`src/rtl/search_pkg.sv`:
```
`default_nettype none
// ============================================================================
//  Module      : search_pkg
//  Description : Shared types and default widths for the search request
//                scheduler and its round-robin arbiter.
//  Revision    : 1.0 - initial release
// ============================================================================
package search_pkg;

  // Scheduler FSM encoding
  typedef enum logic [1:0] {
    IDLE  = 2'd0,
    ISSUE = 2'd1,
    RESP  = 2'd2,
    DRAIN = 2'd3
  } sched_state_t;

  // Default key/RAM word width and RAM address (result index) width
  localparam int DATA_W_DEF = 8;
  localparam int ADDR_W_DEF = 5;

endpackage : search_pkg
`default_nettype wire

```
`src/rtl/rr_arbiter.sv`:
```
`default_nettype none
// ============================================================================
//  Module      : rr_arbiter
//  Description : Combinational round-robin picker. Returns the first set
//                request bit at or after ptr, wrapping around N_REQ.
//  Revision    : 1.0 - initial release
// ============================================================================
module rr_arbiter #(
  parameter int N_REQ = 4,
  parameter int IDX_W = (N_REQ > 1) ? $clog2(N_REQ) : 1
) (
  input  logic [N_REQ-1:0] req,
  input  logic [IDX_W-1:0] ptr,
  output logic [N_REQ-1:0] gnt,
  output logic [IDX_W-1:0] idx
);

  // One extra bit so ptr+offset never overflows before the wrap subtract
  logic [IDX_W:0] w_pos;
  logic           w_hit;

  // Scan requesters starting at ptr; the first pending one wins
  always_comb begin
    gnt   = '0;
    idx   = '0;
    w_hit = 1'b0;
    w_pos = '0;
    for (int i = 0; i < N_REQ; i++) begin
      w_pos = {1'b0, ptr} + (IDX_W+1)'(i);
      if (w_pos >= (IDX_W+1)'(N_REQ)) begin
        w_pos = w_pos - (IDX_W+1)'(N_REQ);
      end
      if (!w_hit && req[w_pos[IDX_W-1:0]]) begin
        w_hit                 = 1'b1;
        idx                   = w_pos[IDX_W-1:0];
        gnt[w_pos[IDX_W-1:0]] = 1'b1;
      end
    end
  end

endmodule : rr_arbiter
`default_nettype wire

```
`src/rtl/search_req_scheduler.sv`:
```
`default_nettype none
// ============================================================================
//  Module      : search_req_scheduler
//  Description : Shares one binary-search engine between N_REQ requesters.
//                Round-robin grant in IDLE, key latched and held for the whole
//                search, result returned as a one-cycle registered ack pulse,
//                then the engine is drained back to idle before the next grant.
//  Revision    : 1.0 - initial release
// ============================================================================
module search_req_scheduler
  import search_pkg::*;
#(
  parameter int N_REQ   = 4,
  parameter int DATA_W  = DATA_W_DEF,
  parameter int ADDR_W  = ADDR_W_DEF,
  parameter int TIMEOUT = 64            // must be >= 2
) (
  input  logic                      clk,
  input  logic                      reset_n,
  input  logic [N_REQ-1:0]          req,
  input  logic [N_REQ*DATA_W-1:0]   key,
  output logic [N_REQ-1:0]          ack,
  output logic                      resp_found,
  output logic [ADDR_W-1:0]         resp_addr,
  output logic                      resp_err,
  output logic                      busy,
  output logic                      eng_start,
  output logic [DATA_W-1:0]         eng_key,
  input  logic                      eng_found,
  input  logic                      eng_not_found,
  input  logic [ADDR_W-1:0]         eng_addr
);

  localparam int IDX_W = (N_REQ > 1) ? $clog2(N_REQ) : 1;
  localparam int CNT_W = $clog2(TIMEOUT);

  sched_state_t       r_state;
  sched_state_t       w_state_nxt;

  logic [IDX_W-1:0]   r_ptr;
  logic [IDX_W-1:0]   r_gnt_idx;
  logic [CNT_W-1:0]   r_cnt;
  logic [DATA_W-1:0]  r_key;
  logic               r_found;
  logic [ADDR_W-1:0]  r_addr;
  logic               r_err;

  logic [N_REQ-1:0]   w_arb_gnt;
  logic [IDX_W-1:0]   w_arb_idx;
  logic [DATA_W-1:0]  w_key;
  logic [N_REQ-1:0]   w_resp_oh;
  logic               w_done;
  logic               w_hit;
  logic               w_tmo;

  rr_arbiter #(
    .N_REQ (N_REQ),
    .IDX_W (IDX_W)
  ) u_arb (
    .req (req),
    .ptr (r_ptr),
    .gnt (w_arb_gnt),
    .idx (w_arb_idx)
  );

  // Either done flag ends the search; both together count as a miss
  assign w_done    = eng_found | eng_not_found;
  assign w_hit     = eng_found & ~eng_not_found;
  assign w_tmo     = (r_cnt == CNT_W'(TIMEOUT - 1));
  assign w_resp_oh = N_REQ'(1) << r_gnt_idx;
  assign eng_key   = r_key;

  // Key of the granted requester, selected by the one-hot grant
  always_comb begin
    w_key = '0;
    for (int i = 0; i < N_REQ; i++) begin
      if (w_arb_gnt[i]) begin
        w_key = w_key | key[i*DATA_W +: DATA_W];
      end
    end
  end

  // FSM state register
  always_ff @(posedge clk or negedge reset_n) begin
    if (!reset_n) begin
      r_state <= IDLE;
    end else begin
      r_state <= w_state_nxt;
    end
  end

  // FSM next-state and engine handshake outputs
  always_comb begin
    w_state_nxt = r_state;
    eng_start   = 1'b0;
    busy        = 1'b1;
    case (r_state)
      IDLE: begin
        busy = 1'b0;
        if (|req) w_state_nxt = ISSUE;
      end
      ISSUE: begin
        eng_start = 1'b1;
        if (w_done || w_tmo) w_state_nxt = RESP;
      end
      RESP: begin
        w_state_nxt = DRAIN;
      end
      DRAIN: begin
        if (!w_done) w_state_nxt = IDLE;
      end
      default: begin
        w_state_nxt = IDLE;
      end
    endcase
  end

  // Grant/key latch, timeout counter, result capture and registered response
  always_ff @(posedge clk or negedge reset_n) begin
    if (!reset_n) begin
      r_ptr      <= '0;
      r_gnt_idx  <= '0;
      r_cnt      <= '0;
      r_key      <= '0;
      r_found    <= 1'b0;
      r_addr     <= '0;
      r_err      <= 1'b0;
      ack        <= '0;
      resp_found <= 1'b0;
      resp_addr  <= '0;
      resp_err   <= 1'b0;
    end else begin
      // Response outputs are a single-cycle pulse and read 0 otherwise
      ack        <= '0;
      resp_found <= 1'b0;
      resp_addr  <= '0;
      resp_err   <= 1'b0;
      case (r_state)
        IDLE: begin
          if (|req) begin
            r_gnt_idx <= w_arb_idx;
            r_key     <= w_key;
            r_cnt     <= '0;
          end
        end
        ISSUE: begin
          r_cnt <= r_cnt + CNT_W'(1);
          // A completion in the expiry cycle still wins over the timeout
          if (w_done) begin
            r_found <= w_hit;
            r_addr  <= w_hit ? eng_addr : '0;
            r_err   <= 1'b0;
          end else if (w_tmo) begin
            r_found <= 1'b0;
            r_addr  <= '0;
            r_err   <= 1'b1;
          end
        end
        RESP: begin
          // A requester that withdrew gets no ack but still loses its turn
          if (req[r_gnt_idx]) begin
            ack        <= w_resp_oh;
            resp_found <= r_found;
            resp_addr  <= r_addr;
            resp_err   <= r_err;
          end
          r_ptr <= (r_gnt_idx == IDX_W'(N_REQ - 1)) ? '0 : r_gnt_idx + IDX_W'(1);
        end
        default: begin
        end
      endcase
    end
  end

endmodule : search_req_scheduler
`default_nettype wire

```
`config.mk`:
```
export PLATFORM = ihp-sg13g2
export DESIGN_NAME = search_req_scheduler
export DESIGN_NICKNAME = d
export VERILOG_FILES = /design/src/rtl/search_pkg.sv /design/src/rtl/rr_arbiter.sv /design/src/rtl/search_req_scheduler.sv
export SDC_FILE = /design/constraint.sdc
export NUM_CORES = 1
export LEC_CHECK = 0
export BUFFER_PORTS_ARGS = -buffer_cell sg13g2_buf_2
export CAP_MARGIN = 40
export CELL_PAD_IN_SITES_DETAIL_PLACEMENT = 1
export CELL_PAD_IN_SITES_GLOBAL_PLACEMENT = 1
export CORE_UTILIZATION = 43
export DETAILED_ROUTE_END_ITERATION = 16
export GPL_TIMING_DRIVEN = 0
export HOLD_SLACK_MARGIN = 0.1
export PLACE_DENSITY = 0.88
export SYNTH_ARGS = -nofsm -noshare
export SYNTH_HDL_FRONTEND = slang
export SYNTH_SLANG_ARGS = --single-unit
```
`constraint.sdc`:
```
create_clock -name clk -period 1.5 [get_ports clk]
set_clock_uncertainty 0.05 [all_clocks]
set_input_delay 0.3 -clock clk [delete_from_list [all_inputs] [get_ports clk]]
set_output_delay 0.3 -clock clk [all_outputs]
set_load 0.005 [all_outputs]
```
After elaboration in Yosys (flattened, before gate mapping)
Cells that the tools add are included.
- flip-flop bits (word level): 38
- input bits: 45
- word-level logic and storage cells: 132
- add/subtract/negate cells: 9
- magnitude comparators: 13
- equal/unequal tests: 8
- shifts and indexed selects: 1
- multiplexer cells: 61
- bitwise gates (word level): 9
- reduce and logical (&&, ||, !) cells: 19
- operator list (cell ; number):
    $mux W8 ; 4
    $mux W5 ; 5
    $mux W2 ; 12
    $mux W4 ; 6
    $or A8 B8 Y8 ; 3
    $mux W1 ; 22
    $lt A2 B3 Y1 const B ; 5
    $or A4 B4 Y4 ; 3
    $pmux W6 S2 ; 1
    $bmux W1 S2 ; 5
    $ge A3 B3 Y1 const B ; 3
    $demux W1 S2 ; 4
    $ge A2 B1 Y1 const B ; 4
    $pmux W2 S4 ; 1
    $sub A2 B1 Y2 const B ; 4
    $logic_and A1 B1 Y1 ; 7
    $add A2 B2 Y3 const B ; 2
    $add A6 B1 Y6 const B ; 1
    $eq A2 B2 Y1 const B ; 3
    $eq A6 B6 Y1 const B ; 1
    $mux W6 ; 1
    $ne A2 B2 Y1 const B ; 3
    $reduce_and A2 Y1 ; 3
    $reduce_bool A2 Y1 ; 2
    13 further kinds ; 15

Longest topological paths before layout
Gate-level depths: netlist of run 1.
- depth in word-level cells: 21
- gate-level depth with buffers: 7
- depth with buffers taken out: 5

Hierarchy
Synthesis of run 1 repeated with hierarchy kept, for this count alone.
- cells, all modules: 198
- area total of the unflattened synthesis: 3479.3 µm²
- by module, submodules not included (module ; instances ; cells each ; area an instance (µm²) ; seq. area each (µm²)):
    search_req_scheduler ; 1 ; 164 ; 3170.9 ; 1861.6
    rr_arbiter ; 1 ; 34 ; 308.4 ; 0.0

Least setup slack after synthesis of run 1
No wires, ideal clock.
- kind: input to register
- start point: input req[3]
- end point: register r_gnt_idx[0]
- library setup time: 122 ps
- data arrival time: 956 ps
- slack: 372 ps
- stages: 5
- path buffers: 2
- path through: nor4_1 or2_1 buf_4 buf_8 mux2_1
- longest elaborated chain between the ends: 12
- elaborated cells on any way between the ends: 23
- those cells by class: mux: 15; reduce/logical: 8
- ends and longest elaborated chain (what ; RTL line ; RTL):
    start: declaration ; search_req_scheduler.sv:20 ; input logic [N_REQ-1:0] req,
    $bmux W1 S2 ; rr_arbiter.sv:33 ; if (!w_hit && req[w_pos[IDX_W-1:0]]) begin
    $mux W1 (not written as such) ; rr_arbiter.sv:33 ;
    $mux W1 ; rr_arbiter.sv:33 ;
    $logic_not A1 Y1 ; rr_arbiter.sv:33 ;
    $logic_and A1 B1 Y1 ; rr_arbiter.sv:33 ;
    $mux W1 ; rr_arbiter.sv:33 ;
    $logic_not A1 Y1 ; rr_arbiter.sv:33 ;
    $logic_and A1 B1 Y1 ; rr_arbiter.sv:33 ;
    $mux W1 ; rr_arbiter.sv:33 ;
    $logic_not A1 Y1 ; rr_arbiter.sv:33 ;
    $logic_and A1 B1 Y1 ; rr_arbiter.sv:33 ;
    $mux W2 ; rr_arbiter.sv:33 ;
    end signal: assignment ; search_req_scheduler.sv:141 ; r_gnt_idx <= w_arb_idx;
    end: declaration ; search_req_scheduler.sv:41 ; logic [IDX_W-1:0] r_gnt_idx;
Parallel ways exist; a longest one is shown, timed or not. The select of a mux whose other input is x is not followed.
A chain may end at the register's enable or synchronous reset.

Final worst setup path of run 1
- start point: input req[2]
- end point: register r_gnt_idx[0]
The elaborated chain is that of the path after synthesis.

==> reports/qor.yml, run 1 <==
power_and_ir_drop:
  p_per_area_nw_per_um2: 844
  p_leak_nw: 207
  finalPower_mw: 3.53
  ir_worst_vdd_v: 0.00562
flow_run:
  drv_cap: 0
sta:
  finalMaxSlewViolations: 0
  worst_pin_slew_ns: 0.359
  setup_tns_ns: 0
  setup_viol: 0
  post-route-period-util_pct: 91.2
  drv_fanout: 0
  period_minus_slack_ns: 1.37
  slew_headroom_pct: 85.7
  rsz0062_at_grt: "false"
  fmax_mhz: 731
  finalHoldViolations: 0
detailed_routing:
  vias: 1691
  drt_iter0_markers: 106
  antenna_left: 0
  viasPerCell: 6.04
  wl_metal2_um: 4500
  drc_errors: 0
  dr.pass1.iters: 4
  wl_metal4_um: 304
  metal3_length_um: 2850
  wl_um: 7660
  highest_layer: "Metal4"
  wl_per_cell_um: 27.4
yosys:
  synthCells: 193
  yosysTopAreaCell: "dfrbpq_1"
  syn_nets: 238
  synth_area_leaders: "dfrbpq_1, a22oi_1, a221oi_1"
  ys.warnings.count: 1
  netlist.area_leader.share_pct: 55.4
  synth_commonest_cells: "dfrbpq_1, inv_1, a22oi_1"
  synth_ff_type: "dfrbpq_1"
  yosysMostFrequentCell: "dfrbpq_1"
  synth_area_per_cell_sq_um: 17.4
  synth_seq_area_share_pct: 55.4
  syn_area_sq_um: 3360
  synth_cell_types: 28
  yosys_register_bits: 38
clock_tree:
  clock_latency_ns: 0.22
  clock_sinks: 38
  holdBufCountCts: 0
  h-tree-depth: 3
  cts_tree: "built"
  clock_path_buffers: 2
  numCtsBuffers: 9
  clk_pin_slew_ns: 0.04
  root_buffer: "buf_4"
placed_design:
  hpwl_um: 6030
  gp_congestion: 0.472
  port_buffers: 65
critical_path:
  crit_arrival_ns: 1.43
  crit_type: "input port to flop"
  startpoint: "req[2]"
  cp.required_ns: 1.56
  cp-start-kind: "input port"
  critical_path.endpoint_type: "flop"
  crit_path_max_fanout: 8
  worstReg2RegStart: "r_ptr[1]"
die:
  die-area_sq_um: 15200
  ios: 66
  core_sq_um: 7640
  die_w_um: 123
  nWellTaps: 0
  die_h_um: 123
  num_rows: 23
  start_util_pct: 44.0
global_route:
  grt_max_degree: 9
  grt_pass1_vias: 1796
  antenna_found_initial: 0
  track_usage_pct: 6.93
  grt_overflow: 0
  grt_first_pass_wirelength_um: 11700
final_layout:
  area_delta_synth_final_pct: 24.4
  num_antenna_cells: 0
  drive_gt1_share_pct: 31.1
  final_nets: 325
hold_path:
  min_path_type: "input port to flop"
  min-delay-start: "eng_addr[1]"
run_status:
  status: "complete, no violations"
## repair_timing
action,4_1_cts,5_1_grt
endpoints found under the setup margin,8,2
setup buffers,0,0
resized for setup,2,2
## power by group
part	total [mW]	switching (mW)	internal, mW
Sequential	2.04	0.164	1.87
Combinational	1.04	0.529	0.516
Clock	0.452	0.228	0.224
## final cells by class
cell class                 count  area (sq um)
buffer                         6          87.1
clock buffer                   9           131
clock inverter                 2          10.9
fill                         549          3450
inverter                      29           158
multi-input combinational    120          1260
sequential                    38          1860
timing repair buffer          76           675
## worst paths after layout
kind	endpoint	slack, ns	depth (start not counted)
min reg2reg	resp_found	0.23	1
min	r_addr[1]	0.18	3
min in group asynchronous	r_state[1]	0.34	2
max	r_gnt_idx[0]	0.13	8
max reg2reg	eng_key[6]	0.15	6
max in group asynchronous	eng_key[3]	0.71	3
## sequential cells by signal (all words and copies together) (netlist names)
name and flops:
resp_addr 5, r_cnt 6, resp_err 1, r_addr 5
r_gnt_idx 2, r_found 1, resp_found 1, r_state 2
r_err 1, ack 4, r_ptr 2, eng_key 8
## critical path, cell delays in order
cell	delay, ns
buf_2	0.10
nor4_1	0.26
or2_1	0.14
buf_4	0.10
buf_2	0.13
buf_8	0.10
buf_2	0.12
mux2_1	0.17
## metrics by stage
stage	setup WS, ns	instance area (sq um)	utilization [%]	std cells	hold slack (ns)
2_1_floorplan	0.372	3360	-	193	0.204
3_3_place_gp	0.144	3950	51.8	258	0.217
3_5_place_dp	-0.270	4030	52.8	269	0.223
4_1_cts	0.0733	4180	54.7	280	0.171
5_1_grt	0.0330	4190	54.8	280	0.167
6_report	0.132	4190	54.8	280	0.184
## cell usage in the layout (no fill, tap or decap), types with 2 or more instances in the layout
cell type,count
buf_8,2
o21ai_1,13
mux2_1,3
nand3_1,4
nor3_1,5
nor2b_1,2
buf_4,10
buf_1,9
nor2_1,16
nand2b_1,4
or2_1,2
nand2_1,12
a21oi_1,9
and2_1,3
inv_1,31
a21o_1,4
a221oi_1,12
dfrbpq_1,38
and3_1,2
buf_2,70
a22oi_1,20
mux2_2,2
## routing by layer
layer | global-route usage [%] | up-vias
Metal1 | - | 887
Metal2 | 20.1 | 763
Metal3 | 9.07 | 41
Metal4 | 0 | 0
Metal5 | 0 | -
## logic make-up (layout without fill, tap and decap cells)
logic type	count (synthesis)	in the layout	synth area share [%]
flops	38	38	55.4
compound gates	59	59	19.5
simple gates	54	54	13.5
xor+xnor	1	1	0.432
mux	6	6	3.94
buf+inv	35	122	7.28
Note: power is estimated with default switching activity, not from simulation.
==> run 2, diff against run 1 <==
==> constraint.sdc (replaced) <==
create_clock -name clk -period 1.7 [get_ports clk]
set_clock_uncertainty 0.05 [all_clocks]
set_input_delay 0.34 -clock clk [delete_from_list [all_inputs] [get_ports clk]]
set_output_delay 0.34 -clock clk [all_outputs]
set_load 0.005 [all_outputs]
==> reports/qor.yml, run 2 (synthesized netlist as in run 1, its figures left out) <==
placed_design:
  placedCellCount: 269
  gp_congestion: 0.472
  hpwl_um: 6030
  port_buffers: 65
critical_path:
  crit_type: "flop to flop"
  crit_arrival_ns: 1.65
  cpPeakStageDelay_ns: 0.20
  cpMostUsedCell: "buf_1"
  critical_path.endpoint_type: "flop"
  cp.required_ns: 1.76
  crit_path_top_delay_cell: "mux2_1"
  critical_path.top_delay_family: "buffers and inverters"
  cp-start-kind: "flop"
  path_cells: "buf_8 -> buf_1 -> or2_1 -> or2_1 -> buf_4 -> buf_1 -> buf_8 -> buf_1 -> mux2_1"
  crit_path_max_fanout: 8
  critPathBufInv: 6
detailed_routing:
  drc_errors: 0
  wl_per_cell_um: 27.1
  drt_iter0_markers: 105
  antenna_left: 0
  vias: 1678
  wl_um: 7590
  viasPerCell: 5.99
  dr.pass1.iters: 4
sta:
  rsz0062_at_grt: "false"
  finalMaxSlewViolations: 0
  fmax_mhz: 629
  setup_tns_ns: 0
  slew_headroom_pct: 85.6
  worst_pin_slew_ns: 0.360
  drv_fanout: 0
  setup_viol: 0
  finalHoldViolations: 0
  period_minus_slack_ns: 1.59
  post-route-period-util_pct: 93.5
  finalHoldWorstSlack_ns: 0.224
die:
  core_sq_um: 7640
  start_util_pct: 44.0
  ios: 66
  die_h_um: 123
  nWellTaps: 0
  die-area_sq_um: 15200
  die_w_um: 123
  num_rows: 23
clock_tree:
  root_buffer: "buf_4"
  cts_tree: "built"
  clk_pin_slew_ns: 0.04
  clock_sinks: 38
  holdBufCountCts: 0
  postCtsSetupBuffers: 0
  numCtsBuffers: 9
  clock_latency_ns: 0.23
  clock_path_buffers: 2
  h-tree-depth: 3
  cts-resized-gates: 0
final_layout:
  num_antenna_cells: 0
  final_nets: 325
  largest_reg_flops: 8
  layout_common_cells: "buf_2, dfrbpq_1, inv_1"
  layout.cells.non_filler: 280
  drive_gt1_share_pct: 29.6
  area_delta_synth_final_pct: 24.1
  final_common_cell: "buf_2"
global_route:
  grt_max_degree: 9
  grt_pass1_vias: 1794
  grt_first_pass_wirelength_um: 11700
  track_usage_pct: 6.93
  antenna_found_initial: 0
  grt_overflow: 0
run_status:
  status: "complete, no violations"
flow_run:
  drv_cap: 0
power_and_ir_drop:
  p_per_area_nw_per_um2: 744
  p_leak_nw: 207
  ir_worst_vdd_v: 0.00496
hold_path:
  min_path_type: "input port to flop"
==> run 2: cell types whose count changed in the layout (fill, tap and decap cells not counted) <==
| cell | previous run | this run |
|---|---|---|
| nand2b_1 | 4 | 5 |
| buf_1 | 9 | 12 |
| buf_2 | 70 | 67 |
| nand2b_2 | 1 | 0 |
==> run 2: report_power, final <==
part           switching, mW  total [mW]  internal (mW)
Clock                  0.200       0.397          0.197
Combinational          0.469       0.915          0.446
Sequential             0.144        1.80           1.65
==> run 2: per-layer routing <==
| layer | routed length, um | global-route usage [%] | share of wire [%] | vias up |
|---|---|---|---|---|
| Metal1 | - | - | - | 886 |
| Metal2 | 4650 | 20.1 | 61 | 774 |
| Metal3 | 2830 | 9.07 | 37 | 18 |
| Metal4 | 107 | 0 | 1.4 | 0 |
| Metal5 | 0 | 0 | 0 | - |
==> run 2: worst paths after layout <==
check	startpoint	endpoint	slack (ns)	cells after the start
hold reg to reg	r_err	resp_err	0.23	1
setup reg to reg	r_state[1]	r_gnt_idx[0]	0.11	9
min in group asynchronous	reset_n	r_state[1]	0.37	2
max in group asynchronous	reset_n	eng_key[3]	0.87	3
hold / removal	eng_addr[1]	r_addr[1]	0.22	3
setup / recovery	r_state[1]	r_gnt_idx[0]	0.11	9
==> run 2: stage by stage <==
stage / area [sq um] / setup WS, ns / utilization, % / power [mW]
2_1_floorplan: 3360 / 0.532 / - / 2.36
3_3_place_gp: 3950 / 0.304 / 51.8 / 2.65
3_5_place_dp: 4030 / -0.110 / 52.8 / 2.73
4_1_cts: 4170 / 0.114 / 54.7 / 3.13
5_1_grt: 4170 / 0.0243 / 54.7 / 3.29
6_report: 4170 / 0.110 / 54.7 / 3.11
==> run 2: area by class of cell <==
type | count | area [sq um]
fill | 550 | 3460
sequential | 38 | 1860
multi-input combinational | 120 | 1260
timing repair buffer | 76 | 670
inverter | 29 | 158
clock buffer | 9 | 131
buffer | 6 | 87.1
clock inverter | 2 | 10.9
==> run 2: tightest hold or removal path, cell delays in order <==
cell and delay [ns]:
buf_2 0.06, nand2_1 0.03, o21ai_1 0.04
==> run 3, diff against run 2 <==
--- a/config.mk
+++ b/config.mk
@@ -5,6 +5,7 @@
 export SDC_FILE = /design/constraint.sdc
 export NUM_CORES = 1
 export LEC_CHECK = 0
+export ABC_AREA = 1
 export BUFFER_PORTS_ARGS = -buffer_cell sg13g2_buf_2
 export CAP_MARGIN = 40
 export CELL_PAD_IN_SITES_DETAIL_PLACEMENT = 1
@@ -13,7 +14,7 @@
 export DETAILED_ROUTE_END_ITERATION = 16
 export GPL_TIMING_DRIVEN = 0
 export HOLD_SLACK_MARGIN = 0.1
-export PLACE_DENSITY = 0.88
+export PLACE_DENSITY = 0.89
 export SYNTH_ARGS = -nofsm -noshare
 export SYNTH_HDL_FRONTEND = slang
 export SYNTH_SLANG_ARGS = --single-unit
==> reports/qor.yml, run 3 <==
sta:
  slew_headroom_pct: 87.3
  fmax_mhz: 634
  drv_fanout: 0
  finalHoldViolations: 0
  post-route-period-util_pct: 92.8
  worst_pin_slew_ns: 0.317
  setup_viol: 0
  period_minus_slack_ns: 1.58
  finalMaxSlewViolations: 0
critical_path:
  crit_path_max_fanout: 8
  rr_endpoint: "eng_key[6]"
  crit_path_top_delay_cell: "dfrbpq_2"
  cp-start-kind: "flop"
  r2r_slack_ns: 0.12
  critical_path.endpoint_type: "flop"
  cp.required_ns: 1.75
  cpMostUsedCell: "nand3_1"
  worstReg2RegStart: "r_ptr[0]"
  cpPeakStageDelay_ns: 0.24
  path_cells: "buf_16 -> buf_4 -> xnor2_1 -> nand2_2 -> nand2_2 -> nor2_2 -> nand3_1 -> nand3_1 -> buf_4 -> nand3_1 -> nand2_1 -> nor2_1 -> nor2b_1"
  rr_worst_depth: 13
  crit_type: "flop to flop"
  crit_arrival_ns: 1.63
die:
  num_rows: 24
  nWellTaps: 0
  core_sq_um: 8580
  die_w_um: 130
  die-area_sq_um: 16900
  ios: 66
  start_util_pct: 45.3
  die_h_um: 130
yosys:
  syn_area_sq_um: 3890
  syn_nets: 330
  synthXorXnorAreaFrac_pct: 0.373
  synth_seq_area_share_pct: 47.9
  yosys_register_bits: 38
  synth_area_leaders: "dfrbpq_1, nand2_1, nand3_1"
  yosysMostFrequentCell: "nand2_1"
  synth_mux_area_share_pct: 0
  synth_area_per_cell_sq_um: 13.6
  synthCells: 285
  synth_ff_type: "dfrbpq_1"
  synth_comb_area_leader: "simple AND/OR/NAND/NOR gates"
  yosysTopAreaCell: "dfrbpq_1"
  synth_cell_types: 23
  synth_commonest_cells: "nand2_1, nor2_1, dfrbpq_1"
  synth_compound_area_share_pct: 6.39
  ys.warnings.count: 1
  synth_simple_gate_area_share_pct: 37.8
  netlist.area_leader.share_pct: 47.9
placed_design:
  placedCellCount: 361
  hpwl_um: 7380
  port_buffers: 65
  gp_congestion: 0.584
clock_tree:
  clock_latency_ns: 0.23
  root_buffer: "buf_4"
  clock_path_buffers: 2
  h-tree-depth: 3
  clock_sinks: 38
  holdBufCountCts: 0
  clk_pin_slew_ns: 0.04
  cts_tree: "built"
  numCtsBuffers: 9
global_route:
  antenna_found_initial: 0
  grt-busiest-layer: "Metal2"
  grt_max_degree: 9
  grt_overflow: 0
  use_metal3_pct: 12.6
  grt_pass1_vias: 2259
  metal4_usage_pct: 0
  use_metal2_pct: 18.5
  track_usage_pct: 7.61
  grt_first_pass_wirelength_um: 14500
final_layout:
  area_delta_synth_final_pct: 21.4
  largest_reg_flops: 8
  final_nets: 418
  layout.cells.non_filler: 373
  fill_cells: 638
  final_common_cell: "buf_2"
  drive_gt1_share_pct: 25.7
  layout_common_cells: "buf_2, nand2_1, nor2_1"
  num_antenna_cells: 0
detailed_routing:
  vias: 2050
  viasPerCell: 5.50
  antenna_left: 0
  wl_per_cell_um: 24.6
  drt_iter0_markers: 102
  wl_um: 9160
  dr.pass1.iters: 4
  drc_errors: 0
power_and_ir_drop:
  ir_worst_vdd_v: 0.00564
  p_leak_nw: 226
  p_per_area_nw_per_um2: 721
  finalPower_mw: 3.40
hold_path:
  min-delay-start: "r_err"
  min_path_type: "flop to flop"
  holdPathEnd: "resp_err"
  holdPathStages: 2
run_status:
  status: "complete, no violations"
flow_run:
  drv_cap: 0
-- run 3: changes by cell type in the layout (fill, tap and decap cells not counted), sizes merged, moves of 4 or more --
cell    before  now
nor2b        2   13
nand2b       5   11
a221oi      12    2
nand2       12   71
a22oi       20    1
nand3        4   33
nor2        16   44
a21o         4    0
mux2         5    0
-- run 3: logic make-up after synthesis --
kind of cell,after synthesis
buffers and inverters,40
AOI/OAI and AO/OA,26
DFF,38
xor gates and xnor gates,1
and+or+nand+nor,180
-- run 3: what timing repair did --
action                                 4_1_cts  5_1_grt
setup endpoints to repair                    8        8
pin swaps                                    0        2
endpoints found under the hold margin        0        0
setup buffers                                0        1
gates resized for setup                      1        4
-- run 3: area by class of cell --
cell class,instances,area (sq um),area share [%]
Clock buffer,9,131,2.77
Inverter,32,178,3.77
Sequential cell,38,1870,39.5
Multi-Input combinational cell,207,1740,36.8
Clock inverter,2,10.9,0.231
Buffer,8,114,2.42
Timing Repair Buffer,77,684,14.5
-- run 3: worst max path at each step --
stage	from	end	cells past startpoint
2_1_floorplan	r_ptr[0]	eng_key[0]	13
3_5_place_dp	r_ptr[0]	eng_key[0]	14
6_report	r_ptr[0]	eng_key[6]	13
4_1_cts	r_ptr[0]	eng_key[6]	13
5_1_grt	r_ptr[0]	eng_key[7]	14
3_3_place_gp	req[3]	r_cnt[3]	7
-- run 3: worst max-delay path, delay by kind of cell (launching register included) --
family,cells,cell delay [ns]
xor+xnor,1,0.12
buf+inv,3,0.33
flops,1,0.24
simple gates,9,0.71
-- run 3: power by group --
| part | total, mW | internal [mW] | switching, mW |
|---|---|---|---|
| Combinational | 1.33 | 0.561 | 0.765 |
| Sequential | 1.67 | 1.57 | 0.107 |
| Clock | 0.404 | 0.197 | 0.206 |
-- run 3: per-stage QoR --
step	util (%)	area, sq um	setup WS [ns]	hold WS [ns]	setup TNS (ns)
after global placement	52.2	4480	0.105	0.210	0
after detailed placement	53.1	4560	-0.0387	0.220	-0.201
after CTS	54.8	4700	0.0254	0.222	0
after floorplan	-	3890	0.414	0.205	0
final	55.0	4720	0.122	0.232	0
after global routing	55.0	4720	-0.00150	0.212	-0.00150
-- run 3: metal layers --
metal   share of wire, %  routed length, um  vias to the layer above
Metal1                 -                  -                     1111
Metal2                52               4780                      930
Metal3                47               4340                        9
Metal4              0.34                 31                        0
Metal5                 0                  0                        -
